Note: the PDK is modified. The flow below ran on ASAP7 with modified .lib files, in which the cells' delays, pin capacitances and power were randomly rescaled. The results are therefore not those of the original ASAP7. The other PDK files (.lef, .gds, wire RC) are unchanged.

$ cat config.mk
export PLATFORM = asap7
export DESIGN_NAME = mem_arbiter_flat
export DESIGN_NICKNAME = d
export VERILOG_FILES = /design/src/rtl/mem_pkg.sv /design/src/rtl/mem_arbiter_if.sv /design/src/rtl/mem_arbiter.sv /design/src/flat_wrapper.sv
export SDC_FILE = /design/constraint.sdc
export NUM_CORES = 1
export LEC_CHECK = 0
export ABC_AREA = 0
export BUFFER_PORTS_ARGS = -buffer_cell BUFx2_ASAP7_75t_R
export CORE_UTILIZATION = 30
export CORNER = TC
export DETAILED_ROUTE_END_ITERATION = 8
export SLEW_MARGIN = 10
export SYNTH_ARGS = -nofsm -noshare
export SYNTH_HDL_FRONTEND = slang
export SYNTH_SLANG_ARGS = --single-unit
export TC_NLDM_LIB_FILES = /design/modified/asap7sc7p5t_AO_RVT_TT_nldm_211120.lib /design/modified/asap7sc7p5t_INVBUF_RVT_TT_nldm_220122.lib /design/modified/asap7sc7p5t_OA_RVT_TT_nldm_211120.lib /design/modified/asap7sc7p5t_SIMPLE_RVT_TT_nldm_211120.lib /design/modified/asap7sc7p5t_SEQ_RVT_TT_nldm_220123.lib
$ cat constraint.sdc
# times in ps, capacitances in fF
create_clock -name clk -period 890 [get_ports clk]
set_input_delay 222.5 -clock clk [delete_from_list [all_inputs] [get_ports clk]]
set_output_delay 222.5 -clock clk [all_outputs]
set_load 3 [all_outputs]
$ cat src/rtl/mem_pkg.sv
// Shared definitions for the instruction/data cache memory arbiter:
// line geometry and the arbiter state encoding.
package mem_pkg;

  // Line address width (word address bits [29:2]) and line width.
  localparam int ADDR_W = 28;
  localparam int LINE_W = 128;

  // Arbiter states. The encoding is fixed so that debug probes and
  // waveform decoders elsewhere in the codebase keep working.
  typedef enum logic [1:0] {
    ST_IDLE    = 2'b00,
    ST_GNT_I   = 2'b01,
    ST_GNT_D   = 2'b10,
    ST_RELEASE = 2'b11
  } arb_state_e;

  // True while one of the caches owns the memory port.
  function automatic logic is_grant(input arb_state_e s);
    return (s == ST_GNT_I) || (s == ST_GNT_D);
  endfunction

endpackage

$ cat src/rtl/mem_arbiter_if.sv
// Bundle of the I-cache, D-cache and external memory line ports that meet
// at the arbiter. The slave modport is the arbiter's view; the master
// modport is the view of the surrounding caches and memory.
interface mem_arbiter_if
  import mem_pkg::*;
#(
  parameter int ADDR_W = mem_pkg::ADDR_W,
  parameter int LINE_W = mem_pkg::LINE_W
) ();

  // I-cache side (read only)
  logic              ic_mem_read;
  logic [ADDR_W-1:0] ic_mem_addr;
  logic [LINE_W-1:0] ic_mem_rdata;
  logic              ic_mem_ready;

  // D-cache side (read miss or write-back)
  logic              dc_mem_read;
  logic              dc_mem_write;
  logic [ADDR_W-1:0] dc_mem_addr;
  logic [LINE_W-1:0] dc_mem_wdata;
  logic [LINE_W-1:0] dc_mem_rdata;
  logic              dc_mem_ready;

  // External memory side
  logic              mem_read;
  logic              mem_write;
  logic [ADDR_W-1:0] mem_addr;
  logic [LINE_W-1:0] mem_wdata;
  logic [LINE_W-1:0] mem_rdata;
  logic              mem_ready;

  modport slave (
    input  ic_mem_read, ic_mem_addr,
    output ic_mem_rdata, ic_mem_ready,
    input  dc_mem_read, dc_mem_write, dc_mem_addr, dc_mem_wdata,
    output dc_mem_rdata, dc_mem_ready,
    output mem_read, mem_write, mem_addr, mem_wdata,
    input  mem_rdata, mem_ready
  );

  modport master (
    output ic_mem_read, ic_mem_addr,
    input  ic_mem_rdata, ic_mem_ready,
    output dc_mem_read, dc_mem_write, dc_mem_addr, dc_mem_wdata,
    input  dc_mem_rdata, dc_mem_ready,
    input  mem_read, mem_write, mem_addr, mem_wdata,
    output mem_rdata, mem_ready
  );

endinterface

$ cat src/rtl/mem_arbiter.sv
// Round-robin arbiter sharing one line-granular memory port between the
// I-cache and the D-cache. Grants are registered, completions are routed
// combinationally to the owner only, and each returned line is held in a
// per-port register that feeds the cache's rdata output.
module mem_arbiter
  import mem_pkg::*;
#(
  parameter int ADDR_W = mem_pkg::ADDR_W,
  parameter int LINE_W = mem_pkg::LINE_W
) (
  input  logic          clk,
  input  logic          proc_reset,
  mem_arbiter_if.slave  bus
);

  arb_state_e        state_q, state_d;
  logic              last_d_q, last_d_d;
  logic              d_write_q, d_write_d;
  logic [LINE_W-1:0] ic_line_q;
  logic [LINE_W-1:0] dc_line_q;

  logic              i_req;
  logic              d_req;
  logic              mem_read_c;
  logic              mem_write_c;
  logic [ADDR_W-1:0] mem_addr_c;
  logic [LINE_W-1:0] mem_wdata_c;
  logic              ic_ready_c;
  logic              dc_ready_c;
  logic              grant_c;

  assign i_req   = bus.ic_mem_read;
  assign d_req   = bus.dc_mem_read | bus.dc_mem_write;
  assign grant_c = is_grant(state_q);

  // Next-state decision, round-robin bookkeeping and memory-side outputs.
  always_comb begin
    state_d     = state_q;
    last_d_d    = last_d_q;
    d_write_d   = d_write_q;
    mem_read_c  = 1'b0;
    mem_write_c = 1'b0;
    mem_addr_c  = '0;
    mem_wdata_c = '0;
    ic_ready_c  = 1'b0;
    dc_ready_c  = 1'b0;

    case (state_q)
      ST_IDLE: begin
        // With both caches asking, the one not served last time wins.
        if (i_req && (!d_req || last_d_q)) begin
          state_d  = ST_GNT_I;
          last_d_d = 1'b0;
        end else if (d_req) begin
          state_d   = ST_GNT_D;
          last_d_d  = 1'b1;
          // Freeze the transaction type so a dropped request cannot
          // change the strobe halfway through a memory access.
          d_write_d = bus.dc_mem_write;
        end
      end

      ST_GNT_I: begin
        mem_read_c = 1'b1;
        mem_addr_c = bus.ic_mem_addr;
        if (bus.mem_ready) begin
          ic_ready_c = 1'b1;
          state_d    = ST_RELEASE;
        end
      end

      ST_GNT_D: begin
        mem_read_c  = ~d_write_q;
        mem_write_c = d_write_q;
        mem_addr_c  = bus.dc_mem_addr;
        mem_wdata_c = bus.dc_mem_wdata;
        if (bus.mem_ready) begin
          dc_ready_c = 1'b1;
          state_d    = ST_RELEASE;
        end
      end

      // One quiet cycle so the owner can drop its request before the
      // next arbitration decision.
      ST_RELEASE: state_d = ST_IDLE;

      default: state_d = ST_IDLE;
    endcase
  end

  // Control state: FSM, round-robin flag and captured D transaction type.
  always_ff @(posedge clk or posedge proc_reset) begin
    if (proc_reset) begin
      state_q   <= ST_IDLE;
      last_d_q  <= 1'b0;
      d_write_q <= 1'b0;
    end else begin
      state_q   <= state_d;
      last_d_q  <= last_d_d;
      d_write_q <= d_write_d;
    end
  end

  // Line capture: each port's register updates only on its own read completion.
  always_ff @(posedge clk or posedge proc_reset) begin
    if (proc_reset) begin
      ic_line_q <= '0;
      dc_line_q <= '0;
    end else begin
      if (grant_c && ic_ready_c) begin
        ic_line_q <= bus.mem_rdata;
      end
      if (grant_c && dc_ready_c && !d_write_q) begin
        dc_line_q <= bus.mem_rdata;
      end
    end
  end

  assign bus.mem_read     = mem_read_c;
  assign bus.mem_write    = mem_write_c;
  assign bus.mem_addr     = mem_addr_c;
  assign bus.mem_wdata    = mem_wdata_c;
  assign bus.ic_mem_ready = ic_ready_c;
  assign bus.dc_mem_ready = dc_ready_c;
  assign bus.ic_mem_rdata = ic_line_q;
  assign bus.dc_mem_rdata = dc_line_q;

endmodule

$ cat src/flat_wrapper.sv
// flat-port wrapper written by rule: the top's interface ports become plain ports
module mem_arbiter_flat import mem_pkg::*;
#(
  parameter int ADDR_W = mem_pkg::ADDR_W,
  parameter int LINE_W = mem_pkg::LINE_W
)
  (clk, proc_reset, bus_ic_mem_read, bus_ic_mem_addr, bus_ic_mem_rdata, bus_ic_mem_ready, bus_dc_mem_read, bus_dc_mem_write, bus_dc_mem_addr, bus_dc_mem_wdata, bus_dc_mem_rdata, bus_dc_mem_ready, bus_mem_read, bus_mem_write, bus_mem_addr, bus_mem_wdata, bus_mem_rdata, bus_mem_ready);
  mem_arbiter_if #(.ADDR_W(ADDR_W), .LINE_W(LINE_W)) bus_i ();
  input  logic clk;
  input  logic proc_reset;
  input wire logic [$bits(bus_i.ic_mem_read)-1:0] bus_ic_mem_read;
  input wire logic [$bits(bus_i.ic_mem_addr)-1:0] bus_ic_mem_addr;
  output wire logic [$bits(bus_i.ic_mem_rdata)-1:0] bus_ic_mem_rdata;
  output wire logic [$bits(bus_i.ic_mem_ready)-1:0] bus_ic_mem_ready;
  input wire logic [$bits(bus_i.dc_mem_read)-1:0] bus_dc_mem_read;
  input wire logic [$bits(bus_i.dc_mem_write)-1:0] bus_dc_mem_write;
  input wire logic [$bits(bus_i.dc_mem_addr)-1:0] bus_dc_mem_addr;
  input wire logic [$bits(bus_i.dc_mem_wdata)-1:0] bus_dc_mem_wdata;
  output wire logic [$bits(bus_i.dc_mem_rdata)-1:0] bus_dc_mem_rdata;
  output wire logic [$bits(bus_i.dc_mem_ready)-1:0] bus_dc_mem_ready;
  output wire logic [$bits(bus_i.mem_read)-1:0] bus_mem_read;
  output wire logic [$bits(bus_i.mem_write)-1:0] bus_mem_write;
  output wire logic [$bits(bus_i.mem_addr)-1:0] bus_mem_addr;
  output wire logic [$bits(bus_i.mem_wdata)-1:0] bus_mem_wdata;
  input wire logic [$bits(bus_i.mem_rdata)-1:0] bus_mem_rdata;
  input wire logic [$bits(bus_i.mem_ready)-1:0] bus_mem_ready;
  assign bus_i.ic_mem_read = bus_ic_mem_read;
  assign bus_i.ic_mem_addr = bus_ic_mem_addr;
  assign bus_ic_mem_rdata = bus_i.ic_mem_rdata;
  assign bus_ic_mem_ready = bus_i.ic_mem_ready;
  assign bus_i.dc_mem_read = bus_dc_mem_read;
  assign bus_i.dc_mem_write = bus_dc_mem_write;
  assign bus_i.dc_mem_addr = bus_dc_mem_addr;
  assign bus_i.dc_mem_wdata = bus_dc_mem_wdata;
  assign bus_dc_mem_rdata = bus_i.dc_mem_rdata;
  assign bus_dc_mem_ready = bus_i.dc_mem_ready;
  assign bus_mem_read = bus_i.mem_read;
  assign bus_mem_write = bus_i.mem_write;
  assign bus_mem_addr = bus_i.mem_addr;
  assign bus_mem_wdata = bus_i.mem_wdata;
  assign bus_i.mem_rdata = bus_mem_rdata;
  assign bus_i.mem_ready = bus_mem_ready;
  mem_arbiter #(.ADDR_W(ADDR_W), .LINE_W(LINE_W)) u_core (.clk(clk), .proc_reset(proc_reset), .bus(bus_i));
endmodule
$ cat asap7_excerpts/config.mk
# From asap7/config.mk (excerpt)
# A value set with ?= is a default, which the design's own settings replace.
export DONT_USE_CELLS          = *x1p*_ASAP7* *xp*_ASAP7*
export DONT_USE_CELLS          += SDF* ICG*
export MIN_ROUTING_LAYER       ?= M2
export MIN_CLK_ROUTING_LAYER   ?= M4
export MAX_ROUTING_LAYER       ?= M7
$ cat asap7_excerpts/tech.lef
# From asap7/lef/asap7_tech_1x_201209.lef (excerpt)
LAYER M2
  TYPE ROUTING ;
  DIRECTION HORIZONTAL ;
  WIDTH 0.018 ;
  PITCH 0.045 0.036 ;
END M2
LAYER M3
  TYPE ROUTING ;
  DIRECTION VERTICAL ;
  PITCH 0.036 ;
  WIDTH 0.018 ;
END M3
LAYER M4
  TYPE ROUTING ;
  DIRECTION HORIZONTAL ;
  PITCH 0.048 ;
  WIDTH 0.024 ;
END M4
LAYER M5
  TYPE ROUTING ;
  DIRECTION VERTICAL ;
  PITCH 0.048 ;
  WIDTH 0.024 ;
END M5
LAYER M6
  TYPE ROUTING ;
  DIRECTION HORIZONTAL ;
  PITCH 0.064 ;
  WIDTH 0.032 ;
END M6
LAYER M7
  TYPE ROUTING ;
  DIRECTION VERTICAL ;
  PITCH 0.064 ;
  WIDTH 0.032 ;
  TYPE ROUTING ;
  DIRECTION VERTICAL ;
END M7
# From asap7/lef/asap7sc7p5t_28_R_1x_220121a.lef (excerpt)
SITE asap7sc7p5t
  CLASS CORE ;
  SIZE 0.054 BY 0.270 ;
END asap7sc7p5t
$ cat asap7_excerpts/setRC.tcl
# From asap7/setRC.tcl (excerpt)
# Resistance in kohm and capacitance in fF, per um of wire. Final timing uses extracted values instead.
set_layer_rc -layer M2 -resistance 4.62311E-02 -capacitance 1.84542E-01
set_layer_rc -layer M3 -resistance 3.63251E-02 -capacitance 1.53955E-01
set_layer_rc -layer M4 -resistance 2.03083E-02 -capacitance 1.89434E-01
set_layer_rc -layer M5 -resistance 1.93005E-02 -capacitance 1.71593E-01
set_layer_rc -layer M6 -resistance 1.18619E-02 -capacitance 1.76146E-01
set_layer_rc -layer M7 -resistance 1.25311E-02 -capacitance 1.47030E-01
set_wire_rc -signal -resistance 3.23151E-02 -capacitance 1.73323E-01
set_wire_rc -clock -resistance 5.13971E-02 -capacitance 1.44549E-01
$ cat asap7_excerpts/modified/cells.lib
/* modified .lib (not the original values) */
/* An excerpt, not the whole library; the values are the modified ones that the flow read. It holds,
   for a selection of cell families, the type with the most instances after synthesis (run 1). It
   also covers part of the worst setup path after layout (run 1). Delay tables are given for some
   arcs of that path, cut to the rows and columns near its slews and loads. Further tables are
   examples, with their first few index points only. Units and nominal conditions, the same in each
   file, are given once. Other cells, attributes and tables are omitted. */
/* /design/modified/asap7sc7p5t_AO_RVT_TT_nldm_211120.lib (modified) */
library (asap7sc7p5t_AO_RVT_TT_nldm_211120) {
  delay_model : table_lookup;
  capacitive_load_unit (1,ff);
  leakage_power_unit : "1pW";
  time_unit : "1ps";
  voltage_unit : "1V";
  nom_voltage : 0.7;
  lu_table_template (delay_template_7x7_x1) {
    variable_1 : input_net_transition;
    variable_2 : total_output_net_capacitance;
  }
  cell (AOI21x1_ASAP7_75t_R) {
    area : 0.11664;
    leakage_power () {
      value : 99.028;
    }
    pin (Y) {
      direction : output;
      function : "(!A1 * !B) + (!A2 * !B)";
      timing () {
        related_pin : "A1";
        timing_sense : negative_unate;
        timing_type : combinational;
        cell_rise (delay_template_7x7_x1) {
          index_1 ("5, 10");
          index_2 ("0.36, 0.72, 1.44");
          values ( \
            "12.6649, 15.0334, 19.5845", \
            "14.5981, 16.9442, 21.5224" \
          );
        }
      }
    }
    pin (A1) {
      direction : input;
      capacitance : 0.901141;
    }
    pin (A2) {
      direction : input;
      capacitance : 0.780264;
    }
    pin (B) {
      direction : input;
      capacitance : 0.91884;
    }
  }
}
/* /design/modified/asap7sc7p5t_INVBUF_RVT_TT_nldm_220122.lib (modified) */
library (asap7sc7p5t_INVBUF_RVT_TT_nldm_211120) {
  lu_table_template (delay_template_7x7_x1) {
    variable_1 : input_net_transition;
    variable_2 : total_output_net_capacitance;
  }
  power_lut_template (power_template_7x7_x1) {
    variable_1 : input_transition_time;
    variable_2 : total_output_net_capacitance;
  }
  cell (BUFx2_ASAP7_75t_R) {
    area : 0.0729;
    leakage_power () {
      value : 128.24;
    }
    pin (Y) {
      direction : output;
      function : "A";
      timing () {
        related_pin : "A";
        timing_sense : positive_unate;
        timing_type : combinational;
        cell_rise (delay_template_7x7_x1) {
          index_1 ("5, 10, 20");
          index_2 ("2.88, 5.76");
          values ( \
            "27.4629, 35.5656", \
            "29.7792, 38.0304", \
            "34.1901, 42.257" \
          );
        }
      }
      internal_power () {
        related_pin : "A";
        rise_power (power_template_7x7_x1) {
          index_1 ("5, 10");
          index_2 ("1.44, 2.88, 5.76");
          values ( \
            "0.137296, 0.143862, 0.149791", \
            "0.134417, 0.140438, 0.147152" \
          );
        }
      }
    }
    pin (A) {
      direction : input;
      capacitance : 0.454137;
    }
  }
  cell (BUFx6f_ASAP7_75t_R) {
    area : 0.1458;
    pin (Y) {
      direction : output;
      function : "A";
      timing () {
        related_pin : "A";
        timing_sense : positive_unate;
        timing_type : combinational;
        cell_rise (delay_template_7x7_x1) {
          index_1 ("80, 160, 320");
          index_2 ("23.04, 46.08");
          values ( \
            "62.2506, 83.0389", \
            "74.9088, 95.5983", \
            "91.6619, 112.239" \
          );
        }
      }
    }
    pin (A) {
      direction : input;
      capacitance : 1.02244;
    }
  }
  cell (INVx1_ASAP7_75t_R) {
    area : 0.04374;
    leakage_power () {
      value : 39.3923;
    }
    pin (Y) {
      direction : output;
      function : "!A";
      internal_power () {
        related_pin : "A";
        rise_power (power_template_7x7_x1) {
          index_1 ("5, 10, 20");
          index_2 ("0.72, 1.44, 2.88");
          values ( \
            "0.122792, 0.126005, 0.128175", \
            "0.117399, 0.12043, 0.121359", \
            "0.115509, 0.117425, 0.121233" \
          );
        }
      }
    }
    pin (A) {
      direction : input;
      capacitance : 0.471145;
    }
  }
  cell (INVx5_ASAP7_75t_R) {
    area : 0.10206;
    pin (Y) {
      direction : output;
      function : "!A";
      timing () {
        related_pin : "A";
        timing_sense : negative_unate;
        timing_type : combinational;
        cell_rise (delay_template_7x7_x1) {
          index_1 ("40, 80, 160");
          index_2 ("23.04, 46.08, 92.16");
          values ( \
            "46.5603, 70.7287, 119.091", \
            "63.3433, 90.4906, 138.498", \
            "86.9116, 124.191, 178.512" \
          );
        }
      }
    }
    pin (A) {
      direction : input;
      capacitance : 2.20969;
    }
  }
}
/* /design/modified/asap7sc7p5t_OA_RVT_TT_nldm_211120.lib (modified) */
library (asap7sc7p5t_OA_RVT_TT_nldm_211120) {
  lu_table_template (delay_template_7x7_x1) {
    variable_1 : input_net_transition;
    variable_2 : total_output_net_capacitance;
  }
  cell (OA21x2_ASAP7_75t_R) {
    area : 0.10206;
    leakage_power () {
      value : 151.149;
    }
    pin (Y) {
      direction : output;
      function : "(A1 * B) + (A2 * B)";
      timing () {
        related_pin : "A1";
        timing_sense : positive_unate;
        timing_type : combinational;
        cell_rise (delay_template_7x7_x1) {
          index_1 ("5, 10, 20");
          index_2 ("1.44, 2.88, 5.76");
          values ( \
            "33.0248, 38.7989, 48.8209", \
            "35.406, 41.1762, 51.1858", \
            "40.5889, 46.2715, 56.2986" \
          );
        }
      }
    }
    pin (A1) {
      direction : input;
      capacitance : 0.371638;
    }
    pin (A2) {
      direction : input;
      capacitance : 0.391877;
    }
    pin (B) {
      direction : input;
      capacitance : 0.383678;
    }
  }
}
/* /design/modified/asap7sc7p5t_SIMPLE_RVT_TT_nldm_211120.lib (modified) */
library (asap7sc7p5t_SIMPLE_RVT_TT_nldm_211120) {
  lu_table_template (delay_template_7x7_x1) {
    variable_1 : input_net_transition;
    variable_2 : total_output_net_capacitance;
  }
  cell (AND3x1_ASAP7_75t_R) {
    area : 0.08748;
    leakage_power () {
      value : 75.57;
    }
    pin (Y) {
      direction : output;
      function : "(A * B * C)";
      timing () {
        related_pin : "A";
        timing_sense : positive_unate;
        timing_type : combinational;
        cell_rise (delay_template_7x7_x1) {
          index_1 ("80, 160");
          index_2 ("0.72, 1.44");
          values ( \
            "45.0324, 49.6392", \
            "56.1937, 60.9655" \
          );
        }
      }
    }
    pin (A) {
      direction : input;
      capacitance : 0.442316;
    }
    pin (B) {
      direction : input;
      capacitance : 0.414761;
    }
    pin (C) {
      direction : input;
      capacitance : 0.414217;
    }
  }
  cell (NAND2x2_ASAP7_75t_R) {
    area : 0.1458;
    leakage_power () {
      value : 124.08;
    }
    pin (Y) {
      direction : output;
      function : "(!A) + (!B)";
      timing () {
        related_pin : "A";
        timing_sense : negative_unate;
        timing_type : combinational;
        cell_rise (delay_template_7x7_x1) {
          index_1 ("5, 10");
          index_2 ("1.44, 2.88");
          values ( \
            "11.2357, 14.5451", \
            "13.0816, 16.3459" \
          );
        }
      }
    }
    pin (A) {
      direction : input;
      capacitance : 1.78751;
    }
    pin (B) {
      direction : input;
      capacitance : 1.89675;
    }
  }
  cell (NOR2x2_ASAP7_75t_R) {
    area : 0.1458;
    leakage_power () {
      value : 165.767;
    }
    pin (Y) {
      direction : output;
      function : "(!A * !B)";
      timing () {
        related_pin : "A";
        timing_sense : negative_unate;
        timing_type : combinational;
        cell_rise (delay_template_7x7_x1) {
          index_1 ("5, 10, 20");
          index_2 ("1.44, 2.88, 5.76");
          values ( \
            "9.51898, 12.4385, 18.1824", \
            "11.0412, 13.9796, 19.7523", \
            "13.4424, 16.7244, 22.5407" \
          );
        }
      }
    }
    pin (A) {
      direction : input;
      capacitance : 1.89217;
    }
    pin (B) {
      direction : input;
      capacitance : 2.00981;
    }
  }
  cell (OR3x1_ASAP7_75t_R) {
    area : 0.08748;
    leakage_power () {
      value : 64.2112;
    }
    pin (Y) {
      direction : output;
      function : "(A) + (B) + (C)";
      timing () {
        related_pin : "A";
        timing_sense : positive_unate;
        timing_type : combinational;
        cell_rise (delay_template_7x7_x1) {
          index_1 ("5, 10, 20");
          index_2 ("0.72, 1.44");
          values ( \
            "13.0386, 16.0377", \
            "14.6808, 17.6742", \
            "17.4983, 20.499" \
          );
        }
      }
    }
    pin (A) {
      direction : input;
      capacitance : 0.419971;
    }
    pin (B) {
      direction : input;
      capacitance : 0.392674;
    }
    pin (C) {
      direction : input;
      capacitance : 0.392877;
    }
  }
  cell (TIEHIx1_ASAP7_75t_R) {
    area : 0.04374;
    leakage_power () {
      value : 0.464721;
    }
    pin (H) {
      direction : output;
      function : "1";
    }
  }
}
/* /design/modified/asap7sc7p5t_SEQ_RVT_TT_nldm_220123.lib (modified) */
library (asap7sc7p5t_SEQ_RVT_TT_nldm_220123) {
  lu_table_template (delay_template_7x7) {
    variable_1 : input_net_transition;
    variable_2 : total_output_net_capacitance;
  }
  power_lut_template (passive_power_template_7x1) {
    variable_1 : input_transition_time;
  }
  cell (DFFASRHQNx1_ASAP7_75t_R) {
    area : 0.37908;
    leakage_power () {
      value : 323.182;
    }
    pin (QN) {
      direction : output;
      function : "IQN";
      timing () {
        related_pin : "CLK";
        timing_sense : non_unate;
        timing_type : rising_edge;
        cell_fall (delay_template_7x7) {
          index_1 ("5, 10, 20");
          index_2 ("2.88, 5.76, 11.52, 23.04");
          values ( \
            "99.4798, 119.355, 151.345, 208.735", \
            "102.039, 121.914, 153.911, 211.295", \
            "107.013, 126.892, 158.891, 216.277" \
          );
        }
      }
    }
    pin (CLK) {
      direction : input;
      capacitance : 0.314771;
      internal_power () {
        when : "(!D * !RESETN * !SETN * !QN)";
        rise_power (passive_power_template_7x1) {
          index_1 ("5, 10, 20");
          values ( \
            "0.221622, 0.21921, 0.215159" \
          );
        }
      }
    }
    pin (D) {
      direction : input;
      capacitance : 0.381942;
    }
    pin (RESETN) {
      direction : input;
      capacitance : 0.503057;
    }
    pin (SETN) {
      direction : input;
      capacitance : 0.734026;
    }
    ff (IQN,IQNN) {
      clear : "!SETN";
      clocked_on : "CLK";
      next_state : "!D";
      preset : "!RESETN";
    }
  }
}
The following results are with the modified .lib, not the original.
-- Word-level counts from Yosys, hierarchy flattened
Cells that the tools add are included.
- bits of input ports: 318
- logic and storage cells: 40
- register bits after elaboration: 260
- output and inout bits: 416
- reductions and logical operators: 14
- bitwise operators: 3
- mux-type cells: 13
- eq/ne operators: 5
- operator list (cell ; count):
    two-way mux 128 bit ; 1
    case mux 28 bit (2 select lines) ; 1
    two-way mux 1 bit ; 6
    two-way mux 2 bit ; 3
    case mux 2 bit (3 select lines) ; 1
    equality test 2 bit (second input constant) ; 2
    logical AND 1 bit ; 4
    AND reduction 2 bit ; 2
    inequality test 3 x 1 -> 1 bit (second input constant) ; 1
    AND reduction 3 bit ; 1
    equality test 2 x 1 -> 1 bit (second input constant) ; 1
    logical NOT 1 bit ; 2
    logical NOT 2 bit ; 1
    logical OR 1 bit ; 2
    inequality test 2 x 1 -> 1 bit (second input constant) ; 1
    inverter 1 bit ; 2
    case mux 1 bit (2 select lines) ; 1
    nonzero test 2 bit ; 1
    OR reduction 2 bit ; 1
    OR 1 bit ; 1

-- Depth between registers and ports, before layout
Gate-level depths: netlist (run 1).
- word-level depth: 6
- depth in mapped cells: 7
- mapped depth without buffers: 3

-- Worst setup path before layout (run 1)
No wires, ideal clock.
- path kind: input-to-output
- start: in bus_mem_ready
- end: out bus_ic_mem_ready
- stages on the path: 4
- buffers on the path: 2
- data required time: 667.5 ps
- arrival time: 319.4 ps
- path slack: 348.1 ps
- cells stage by stage: NAND2x2 -> NOR2x2 -> BUFx6f -> BUFx12f
- longest elaborated chain between the ends: 2
- ends and longest elaborated chain (what ; RTL line ; text):
    start, declared ; flat_wrapper.sv:26 ; input wire logic [$bits(bus_i.mem_ready)-1:0] bus_mem_ready;
    two-way mux 1 bit ; mem_arbiter.sv:66 ; if (bus.mem_ready) begin
    two-way mux 1 bit ; mem_arbiter.sv:48 ; case (state_q)
    end, declared ; flat_wrapper.sv:14 ; output wire logic [$bits(bus_i.ic_mem_ready)-1:0] bus_ic_mem_ready;
No other way between the ends.

-- Final worst setup path (run 1)
- start: reg u_core.state_q[1]
- end: out bus_mem_wdata[117]
- longest elaborated chain between the ends: 2
- ends and longest elaborated chain (what ; RTL line ; text):
    start, declared ; mem_arbiter.sv:16 ; arb_state_e state_q, state_d;
    start signal, assigned ; mem_arbiter.sv:98 ; state_q <= state_d;
    equality test 2 bit ; mem_arbiter.sv:48 ;
    two-way mux 128 bit ; mem_arbiter.sv:48 ;
    end, declared ; flat_wrapper.sv:24 ; output wire logic [$bits(bus_i.mem_wdata)-1:0] bus_mem_wdata;
No other way between the ends.

-- Use of the excerpt's cells after synthesis (run 1)
- cells by type (library cell ; count ; area (µm²)):
    INVx1 ; 389 ; 17.015
    DFFASRHQNx1 ; 260 ; 98.561
    BUFx2 ; 231 ; 16.840
    BUFx6f ; 135 ; 19.683
    AND3x1 ; 131 ; 11.460
    AOI21x1 ; 128 ; 14.930
    OA21x2 ; 128 ; 13.064
    OR3x1 ; 128 ; 11.197
    NAND2x2 ; 1 ; 0.146
    NOR2x2 ; 1 ; 0.146
    TIEHIx1 ; 1 ; 0.044
    other types (16) ; 213 ; 24.640
    all cells ; 1746 ; 227.725

-- Worst setup path after layout (run 1), arc by arc
Extracted parasitics: loads include the wires, and delays are computed at the effective capacitance, not at the whole load.
- path kind: reg-to-output
- clock arrival at the launching flip-flop: 116.9 ps
- arc by arc (library cell ; arc ; transitions ; wire delay to the input (ps) ; input slew (ps) ; fanout ; load capacitance (fF) ; arc delay (ps)):
    DFFASRHQNx1 ; CLK->QN ; rise->fall ; 0.0 ; 16.9 ; 8 ; 8.32 ; 139.1
    INVx5 ; A->Y ; fall->rise ; 1.0 ; 112.6 ; 67 ; 40.89 ; 75.7
    BUFx6f ; A->Y ; rise->rise ; 42.0 ; 198.6 ; 73 ; 40.68 ; 85.7
    AND3x1 ; A->Y ; rise->rise ; 23.1 ; 119.5 ; 1 ; 0.61 ; 49.8
    BUFx2 ; A->Y ; rise->rise ; 0.0 ; 17.2 ; 1 ; 3.34 ; 34.1
- arrival time: 567.7 ps
- data required time: 667.5 ps
- path slack: 99.8 ps

The following results are with the modified .lib, not the original.
==> flow_summary.ini, run 1 <==
[cts]
ctsHoldBuffers = 0
h-tree-depth = 1
cts_setup_buffers = 0
numCtsBuffers = 18
cts_root_buf = BUFx8
cts_resized = 0
cts.path.max_buffers = 3
clock_latency_ps = 117
cts_tree = built
clkSinkCount = 260
clk_pin_slew_ps = 18

[setup_path]
path_cells = INVx5 -> BUFx6f -> AND3x1 -> BUFx2
cp.buffers_inverters = 3
cp_max_fo = 73
max_stage_delay_ps = 139
critPathKind = reg -> out
path_delay_family = buffers and inverters
slowest_stage = DFFASRHQNx1
end_kind = output port
critPathArrivalTime_ps = 568
cp-start-kind = flip-flop
critical_path_required_ps = 668

[routing]
m2_length_um = 2400
vias = 18500
wl_per_cell_um = 2.80
wl_m4_um = 1130
routed_wirelength_um = 7390
viasPerCell = 7.01
antenna_left = 0
first_pass_iters = 4
drcViolationCount = 0
wl_m3_um = 3230
dr.first_iter.drc_count = 445

[final_layout]
utilization_pct = 35.9
diodes = 0
final_cell_mix = BUFx2, INVx1, DFFASRHQNx1, TIEHIx1, AND3x1
drive_gt1_share_pct = 39.3
final_nets = 2695
fillCellCount = 3723
final_common_cell = BUFx2
area_growth_pct = 18.2

[yosys]
ys.warnings.count = 1
synth.distinct_cells = 27
yosys.area.top_type = DFFASRHQNx1
netlist_instances = 1746
synthAdderAreaFrac_pct = 0
avgSynthCellArea_sq_um = 0.130
async_reset_ff_share_pct = 100
synth-compound-area-share_pct = 14.4
synth_comb_area_leader = buffers and inverters
synth_seq_cells = 260
synthSimpleGateAreaFrac_pct = 16.9
yosysSeqAreaShare_pct = 43.3
synth.top_cell.area_share_pct = 43.3
synthTopCellsByArea = DFFASRHQNx1, BUFx6f, INVx1, BUFx2, AND5x1
synth_area_sq_um = 228
synth-xor-area-share_pct = 0
synthFlopType = DFFASRHQNx1

[power]
comb_power_share_pct = 57.0
p_leak_nw = 177
clkPwrFrac_pct = 12.0
p_per_area_nw_per_um2 = 6870
p_int_w = 0.00102
swShare_pct = 44.9
seq_power_share_pct = 31.0
ir_drop_v = 0.00287
switchingPower_w = 0.000830
finalPower_w = 0.00185

[run]
cap_violations = 0

[floorplanning]
row_count = 101
ios = 734
die_area_sq_um = 873
start_util_pct = 30.4
die_w_um = 29.6
fp.dieH_um = 29.6
core_area_sq_um = 750

[place]
gp_congestion = 0.813
io_buffer_count = 733
dp_hpwl_um = 5550

[min_path]
min_path_type = reg -> reg

[sta]
clock-skew-final_ps = 8.60
max_slew_margin_pct = 20.7
max_freq_mhz = 1270
worst_pin_slew_ps = 254
drv_slew = 0
hold_violations = 0
min_period_ps = 790
period_share_pct = 88.8
finalSetupTns_ps = 0
setup_viol = 0
rsz0062_at_grt = no

[global_route]
grt_usage_pct = 9.61
grt_first_pass_wirelength_um = 10500
overflow = 0
grt_pass1_vias = 16900
grt_max_degree = 130

[outcome]
status = finished clean
## final cells by class
class / instances / area [sq um] / area share (%)
sequential: 260 / 98.6 / 36.6
multi-input combinational: 688 / 71.3 / 26.5
timing repair buffer: 758 / 56.7 / 21.1
inverter: 391 / 17.2 / 6.39
tie: 260 / 11.4 / 4.22
tap: 253 / 7.38 / 2.74
clock buffer: 21 / 5.85 / 2.17
clock inverter: 11 / 0.889 / 0.330
## path summary, 6_finish.rpt
| path | startpoint | slack (ps) | cells after the start | to |
|---|---|---|---|---|
| worst max-delay path | u_core.state_q[1]$_DFFE_PP0P_ | 100 | 4 | bus_mem_wdata[117] |
| worst min-delay path | u_core.bus.dc_mem_rdata[64]$_DFFE_PP0P_ | 85 | 1 | u_core.bus.dc_mem_rdata[64]$_DFFE_PP0P_ |
| worst max register to register | u_core.state_q[0]$_DFFE_PP0P_ | 385 | 4 | u_core.bus.ic_mem_rdata[88]$_DFFE_PP0P_ |
| worst min register to register | u_core.bus.dc_mem_rdata[64]$_DFFE_PP0P_ | 85 | 1 | u_core.bus.dc_mem_rdata[64]$_DFFE_PP0P_ |
| max in group asynchronous | proc_reset | 551 | 5 | u_core.bus.dc_mem_rdata[108]$_DFFE_PP0P_ |
| min in group asynchronous | proc_reset | 95 | 2 | u_core.bus.ic_mem_rdata[43]$_DFFE_PP0P_ |
## through the flow
stage | std cells | hold slack (ps) | cell area, sq um | setup slack (ps)
6_report | 2642 | 84.7 | 269 | 99.8
3_5_place_dp | 2607 | 85.8 | 262 | 249
3_3_place_gp | 2607 | 85.5 | 262 | 260
2_1_floorplan | 2005 | 82.8 | 239 | 48.5
5_1_grt | 2642 | 86.5 | 269 | 75.2
4_1_cts | 2639 | 85.7 | 268 | 117
## layer usage
| layer | up-vias | share of wire [%] | global-route usage, % |
|---|---|---|---|
| M2 | 9994 | 32 | 20.0 |
| M6 | 12 | 0.041 | 0.0212 |
| M1 | 6423 | - | - |
| M3 | 1680 | 44 | 17.8 |
| M5 | 16 | 7.7 | 4.37 |
| M4 | 400 | 15 | 5.07 |
| M7 | - | 0.80 | 0.590 |
## power by group through the flow
| stage | logic, W | clock network [W] | registers, W |
|---|---|---|---|
| floorplan | 0.00100 | 0 | 0.000571 |
| global placement | 0.00105 | 0 | 0.000580 |
| detailed placement | 0.00106 | 0 | 0.000582 |
| CTS | 0.00106 | 0.000226 | 0.000575 |
| global route | 0.00111 | 0.000237 | 0.000583 |
| finish | 0.00105 | 0.000221 | 0.000574 |
## cells in the mapped netlist, drive strengths merged (2+ instances only)
cell type / count
BUF: 406
INV: 391
DFFASRHQN: 260
AND3: 131
AND5: 128
AOI21: 128
OA21: 128
OR3: 128
AO22: 28
AND2: 4
AO21: 3
OAI22: 3
NAND2: 2
## registers in the layout, indices dropped and copies added (netlist names)
register	cells
u_core.bus.dc_mem_rdata	128
u_core.bus.ic_mem_rdata	128
u_core.d_write_q	1
u_core.last_d_q	1
u_core.state_q	2
## worst register-to-register path, stage by stage, from the launching register on
cell         delay (ps)
DFFASRHQNx1         132
BUFx6f               84
NOR2x2               50
BUFx3               111
OA21x2               96
## cell families (layout without fill, tap and decap cells)
group,count (synthesis),count (layout)
buf+inv,797,1181
simple gates,395,395
flops,260,260
compound gates,293,293
other cells,1,260
Note: power is estimated with default switching activity, not from simulation.
==> run 2: changes to the inputs <==
==> constraint.sdc (replaced) <==
# times in ps, capacitances in fF
create_clock -name clk -period 890 [get_ports clk]
set_input_delay 44.5 -clock clk [delete_from_list [all_inputs] [get_ports clk]]
set_output_delay 44.5 -clock clk [all_outputs]
set_load 3 [all_outputs]
The following results are with the modified .lib, not the original.
==> run 2 against run 1 <==
  * Clock power is 7% lower
  * Maximum frequency rose by 14%
  * Utilization increased by 2.6 points
  * Die area did not move
  * Hold slack lost 80 ps
  * Global-route usage is 0.33 points higher
==> flow_summary.ini, run 2 (synthesis gave the netlist of run 1 again) <==
[routing]
routed_wirelength_um = 7620
wl_m3_um = 3410
dr.first_iter.drc_count = 478
wl_per_cell_um = 2.63
antenna_left = 0
drcViolationCount = 0
wl_m4_um = 1150
viasPerCell = 6.78
first_pass_iters = 5
vias = 19700
m2_length_um = 2460

[cts]
cts_tree = built
h-tree-depth = 1
clkSinkCount = 260
clk_pin_slew_ps = 20
clock_latency_ps = 118
cts.path.max_buffers = 3
cts_root_buf = BUFx8
cts_resized = 0
numCtsBuffers = 17

[global_route]
grt_max_degree = 131
overflow = 0
grt_usage_pct = 9.94
grt_first_pass_wirelength_um = 10900
grt_pass1_vias = 18100

[floorplanning]
core_area_sq_um = 750
start_util_pct = 30.4
row_count = 101
ios = 734
fp.dieH_um = 29.6
die_area_sq_um = 873
die_w_um = 29.6

[place]
dpl_cell_area_sq_um = 261
gp_congestion = 0.890
io_buffer_count = 733
dp_hpwl_um = 5430

[sta]
rsz0062_at_grt = no
max_slew_margin_pct = 16.4
clock-skew-final_ps = 11.0
period_share_pct = 77.8
min_period_ps = 692
drv_slew = 0
finalSetupTns_ps = 0
worst_pin_slew_ps = 268
hold_violations = 0
setup_viol = 0
whs_ps = 5.01
max_freq_mhz = 1440

[final_layout]
final_common_cell = BUFx2
drive_gt1_share_pct = 45.2
fin_area_sq_um = 288
area_growth_pct = 26.7
final_cell_mix = BUFx2, INVx1, DFFASRHQNx1, TIEHIx1, AND3x1
diodes = 0
fillCellCount = 3749
utilization_pct = 38.5
final_nets = 2957

[setup_path]
cp-start-kind = flip-flop
critPathKind = reg -> out
end_kind = output port
cp_max_fo = 76
max_stage_delay_ps = 136
critPathArrivalTime_ps = 648
critical_path_required_ps = 846
slowest_stage = DFFASRHQNx1
path_cells = INVx5 -> BUFx3 -> AND3x1 -> BUFx2

[power]
p_leak_nw = 193
p_per_area_nw_per_um2 = 6440
finalPower_w = 0.00186
ir_drop_v = 0.00234

[outcome]
status = finished clean

[run]
cap_violations = 0

[min_path]
min_path_type = in -> async
==> run 2: cell count changes in the layout (fill, tap and decap cells not counted) <==
cell	delta
BUFx2	+268
BUFx3	-10
INVx2	+1
BUFx16f	-1
INVx6	-1
BUFx6f	+5
INVx3	-6
CKINVDCx5p33	+1
CKINVDCx8	+1
==> run 2: per-layer routing <==
metal  global-route usage, %  up-vias  part of all wire [%]
M7                     0.147        -                  0.18
M1                         -     6943                     -
M2                      20.5    10500                    32
M4                      4.99      414                    15
M3                      19.1     1803                    45
M6                    0.0142        4                 0.013
M5                      4.45        8                   7.7
==> run 2: where the power goes <==
| group | leakage, nW | switching (W) | internal, W |
|---|---|---|---|
| Sequential | 55.5 | 0.0000731 | 0.000498 |
| Clock | 8.28 | 0.000104 | 0.000102 |
| Combinational | 130 | 0.000654 | 0.000427 |
| Total | 193 | 0.000831 | 0.00103 |
==> run 2: worst paths after layout <==
path | from | endpoint | slack (ps) | cells after the start
setup / recovery | u_core.state_q[1]$_DFFE_PP0P_ | bus_mem_wdata[16] | 198 | 4
hold / removal | proc_reset | u_core.bus.dc_mem_rdata[42]$_DFFE_PP0P_ | 5 | 5
setup reg to reg | u_core.state_q[0]$_DFFE_PP0P_ | u_core.bus.dc_mem_rdata[66]$_DFFE_PP0P_ | 355 | 4
hold reg to reg | u_core.bus.dc_mem_rdata[46]$_DFFE_PP0P_ | u_core.bus.dc_mem_rdata[46]$_DFFE_PP0P_ | 84 | 1
max in group asynchronous | proc_reset | u_core.bus.dc_mem_rdata[5]$_DFFE_PP0P_ | 710 | 6
min in group clk | bus_mem_rdata[84] | u_core.bus.ic_mem_rdata[84]$_DFFE_PP0P_ | 6 | 4
==> run 2: cell type report <==
cell class                      instances  area, sq um  share of cell area [%]
Clock buffer                           20         5.28                    1.83
Clock inverter                          7         1.04                   0.359
Inverter                              391         17.2                    5.97
Multi-Input combinational cell        688         71.3                    24.7
Sequential cell                       260         98.6                    34.2
Tap cell                              253         7.38                    2.56
Tie cell                              260         11.4                    3.94
Timing Repair Buffer                 1021         76.3                    26.5
==> run 2: stage by stage <==
step	worst slack [ps]	cells
after global routing	174	2900
after global placement	354	2602
after floorplan	227	2005
after detailed placement	348	2602
final	198	2900
after CTS	233	2895
==> run 2: worst max-delay path, delay by kind of cell (launching register included) <==
kind / cells / cell delay (ps)
flip-flops: 1 / 136
buffers and inverters: 3 / 245
AND/OR/NAND/NOR: 1 / 62
==> run 2: repair_timing <==
item,in CTS,in global routing
setup buffers,0,0
hold endpoints to repair,329,1
hold buffers,266,1
==> run 3: changes to the inputs <==
clock period = 695 ps   (was 890 ps; I/O delays follow)
The following results are with the modified .lib, not the original.
==> run 3 against run 2 <==
  * Register-to-register slack lost 160 ps
  * Die area did not move
  * Sequential cell count unchanged
  * Via count is 0.89% higher
  * Final cell count about the same
  * Critical path type unchanged
  * Combinational power rose by 27%
  * Highest routed layer unchanged
  * Utilization is essentially flat
  * Clock skew grew 0.075 ps
==> flow_summary.ini, run 3 (synthesis gave the netlist of run 1 again) <==
[power]
p_per_area_nw_per_um2 = 8250
clkPwrFrac_pct = 11.2
switchingPower_w = 0.00107
comb_power_share_pct = 57.9
ir_drop_v = 0.00335
seq_power_share_pct = 30.9
p_int_w = 0.00131
swShare_pct = 45.0
p_leak_nw = 192

[setup_path]
path_delay_family = buffers and inverters
path_cells = INVx5 -> BUFx6f -> AND3x1 -> BUFx2
cp.buffers_inverters = 3
r2r_slack_ps = 196
crit_start = u_core.state_q[1]$_DFFE_PP0P_
slowest_stage = DFFASRHQNx1
max_stage_delay_ps = 136
critPathKind = reg -> out
cp-start-kind = flip-flop
critical_path_required_ps = 660
rr_startpoint = u_core.state_q[1]$_DFFE_PP0P_
end_kind = output port
critPathArrivalTime_ps = 594
cp_max_fo = 87

[min_path]
hold_start = bus_ic_mem_read
min_path_type = in -> reg

[final_layout]
drive_gt1_share_pct = 45.2
area_growth_pct = 26.5
fin_area_sq_um = 288
final_common_cell = BUFx2
diodes = 0
final_nets = 2958
fillCellCount = 3742
final_cell_mix = BUFx2, INVx1, DFFASRHQNx1, TIEHIx1, AND3x1

[cts]
cts_tree = built
clock_latency_ps = 118
clk_pin_slew_ps = 18
cts.path.max_buffers = 3
h-tree-depth = 1
clkSinkCount = 260
cts_root_buf = BUFx8
numCtsBuffers = 17
cts_setup_buffers = 0
ctsHoldBuffers = 270

[floorplanning]
die_area_sq_um = 873
ios = 734
fp.dieH_um = 29.6
core_area_sq_um = 750
row_count = 101
start_util_pct = 30.4
die_w_um = 29.6

[place]
io_buffer_count = 733
dpl_cell_area_sq_um = 262
dp_hpwl_um = 5450
gp_congestion = 0.866

[routing]
antenna_left = 0
viasPerCell = 6.83
drcViolationCount = 0
vias = 19800
dr.first_iter.drc_count = 523
routed_wirelength_um = 7680
wl_per_cell_um = 2.65
first_pass_iters = 4

[sta]
drv_slew = 0
max_freq_mhz = 1590
max_slew_margin_pct = 9.01
period_share_pct = 90.4
min_period_ps = 629
finalSetupTns_ps = 0
rsz0062_at_grt = no
worst_pin_slew_ps = 291
hold_violations = 0
setup_viol = 0
clock-skew-final_ps = 11.0

[global_route]
grt_usage_pct = 10.0
grtUsagem2_pct = 20.8
grt_use_m3_pct = 19.5
m4_usage_pct = 4.84
grt_first_pass_wirelength_um = 10900
overflow = 0
grt_max_degree = 131
grt_busiest_layer = M2
grt_pass1_vias = 18200

[run]
cap_violations = 0

[outcome]
status = finished clean
## run 3: cell types whose count changed in the layout (fill, tap and decap cells not counted)
| cell | before | now |
|---|---|---|
| BUFx6f | 11 | 14 |
| INVx4 | 3 | 2 |
| BUFx5 | 1 | 2 |
| BUFx3 | 7 | 6 |
| BUFx2 | 1001 | 1002 |
| INVx3 | 0 | 2 |
| BUFx16f | 18 | 15 |
## run 3: metal layers
| layer | share of wire, % | vias to the layer above | wire (um) |
|---|---|---|---|
| M1 | - | 6946 | - |
| M2 | 33 | 10600 | 2500 |
| M3 | 45 | 1860 | 3450 |
| M4 | 15 | 397 | 1150 |
| M5 | 7.3 | 6 | 558 |
| M6 | 0.013 | 2 | 1 |
| M7 | 0.25 | - | 19 |
## run 3: layout make-up
class / instances / area, sq um / share of cell area [%]
Timing Repair Buffer: 1022 / 75.9 / 26.3
Multi-Input combinational cell: 688 / 71.3 / 24.8
Clock inverter: 8 / 1.09 / 0.380
Sequential cell: 260 / 98.6 / 34.2
Clock buffer: 20 / 5.32 / 1.85
Tie cell: 260 / 11.4 / 3.95
Inverter: 391 / 17.2 / 5.98
Tap cell: 253 / 7.38 / 2.56
## run 3: metrics by stage
step           util [%]  setup slack (ps)  total power, W  cells  hold WS (ps)
6_report           38.4              66.5         0.00238   2902          7.24
5_1_grt            38.4              49.1         0.00247   2902         0.371
4_1_cts            38.4              83.9         0.00239   2901         0.420
3_5_place_dp       34.9               220         0.00209   2603          59.3
3_3_place_gp       34.9               235         0.00208   2603          63.3
2_1_floorplan         -              41.3         0.00201   2005          39.1
## run 3: power by group through the flow
stage / Combinational, W / Clock [W] / Sequential [W]
finish: 0.00137 / 0.000267 / 0.000734
global route: 0.00144 / 0.000287 / 0.000744
CTS: 0.00138 / 0.000274 / 0.000734
detailed placement: 0.00135 / 0 / 0.000743
global placement: 0.00134 / 0 / 0.000739
floorplan: 0.00128 / 0 / 0.000731
## run 3: worst paths after layout
check,to,depth (start not counted)
worst max-delay path,bus_mem_wdata[74],4
worst min-delay path,u_core.last_d_q$_DFFE_PP0P_,5
worst max register to register,u_core.bus.dc_mem_rdata[95]$_DFFE_PP0P_,4
worst min register to register,u_core.bus.dc_mem_rdata[8]$_DFFE_PP0P_,1
max in group asynchronous,u_core.bus.ic_mem_rdata[102]$_DFFE_PP0P_,6
min in group asynchronous,u_core.bus.dc_mem_rdata[55]$_DFFE_PP0P_,6
## run 3: worst reg2reg max path: cells and delay by family (launching register included)
kind                   cells  stage delay (ps)
AOI/OAI and AO/OA          1               20
buffers and inverters      2              182
DFF                        1              135
and+or+nand+nor            1              118
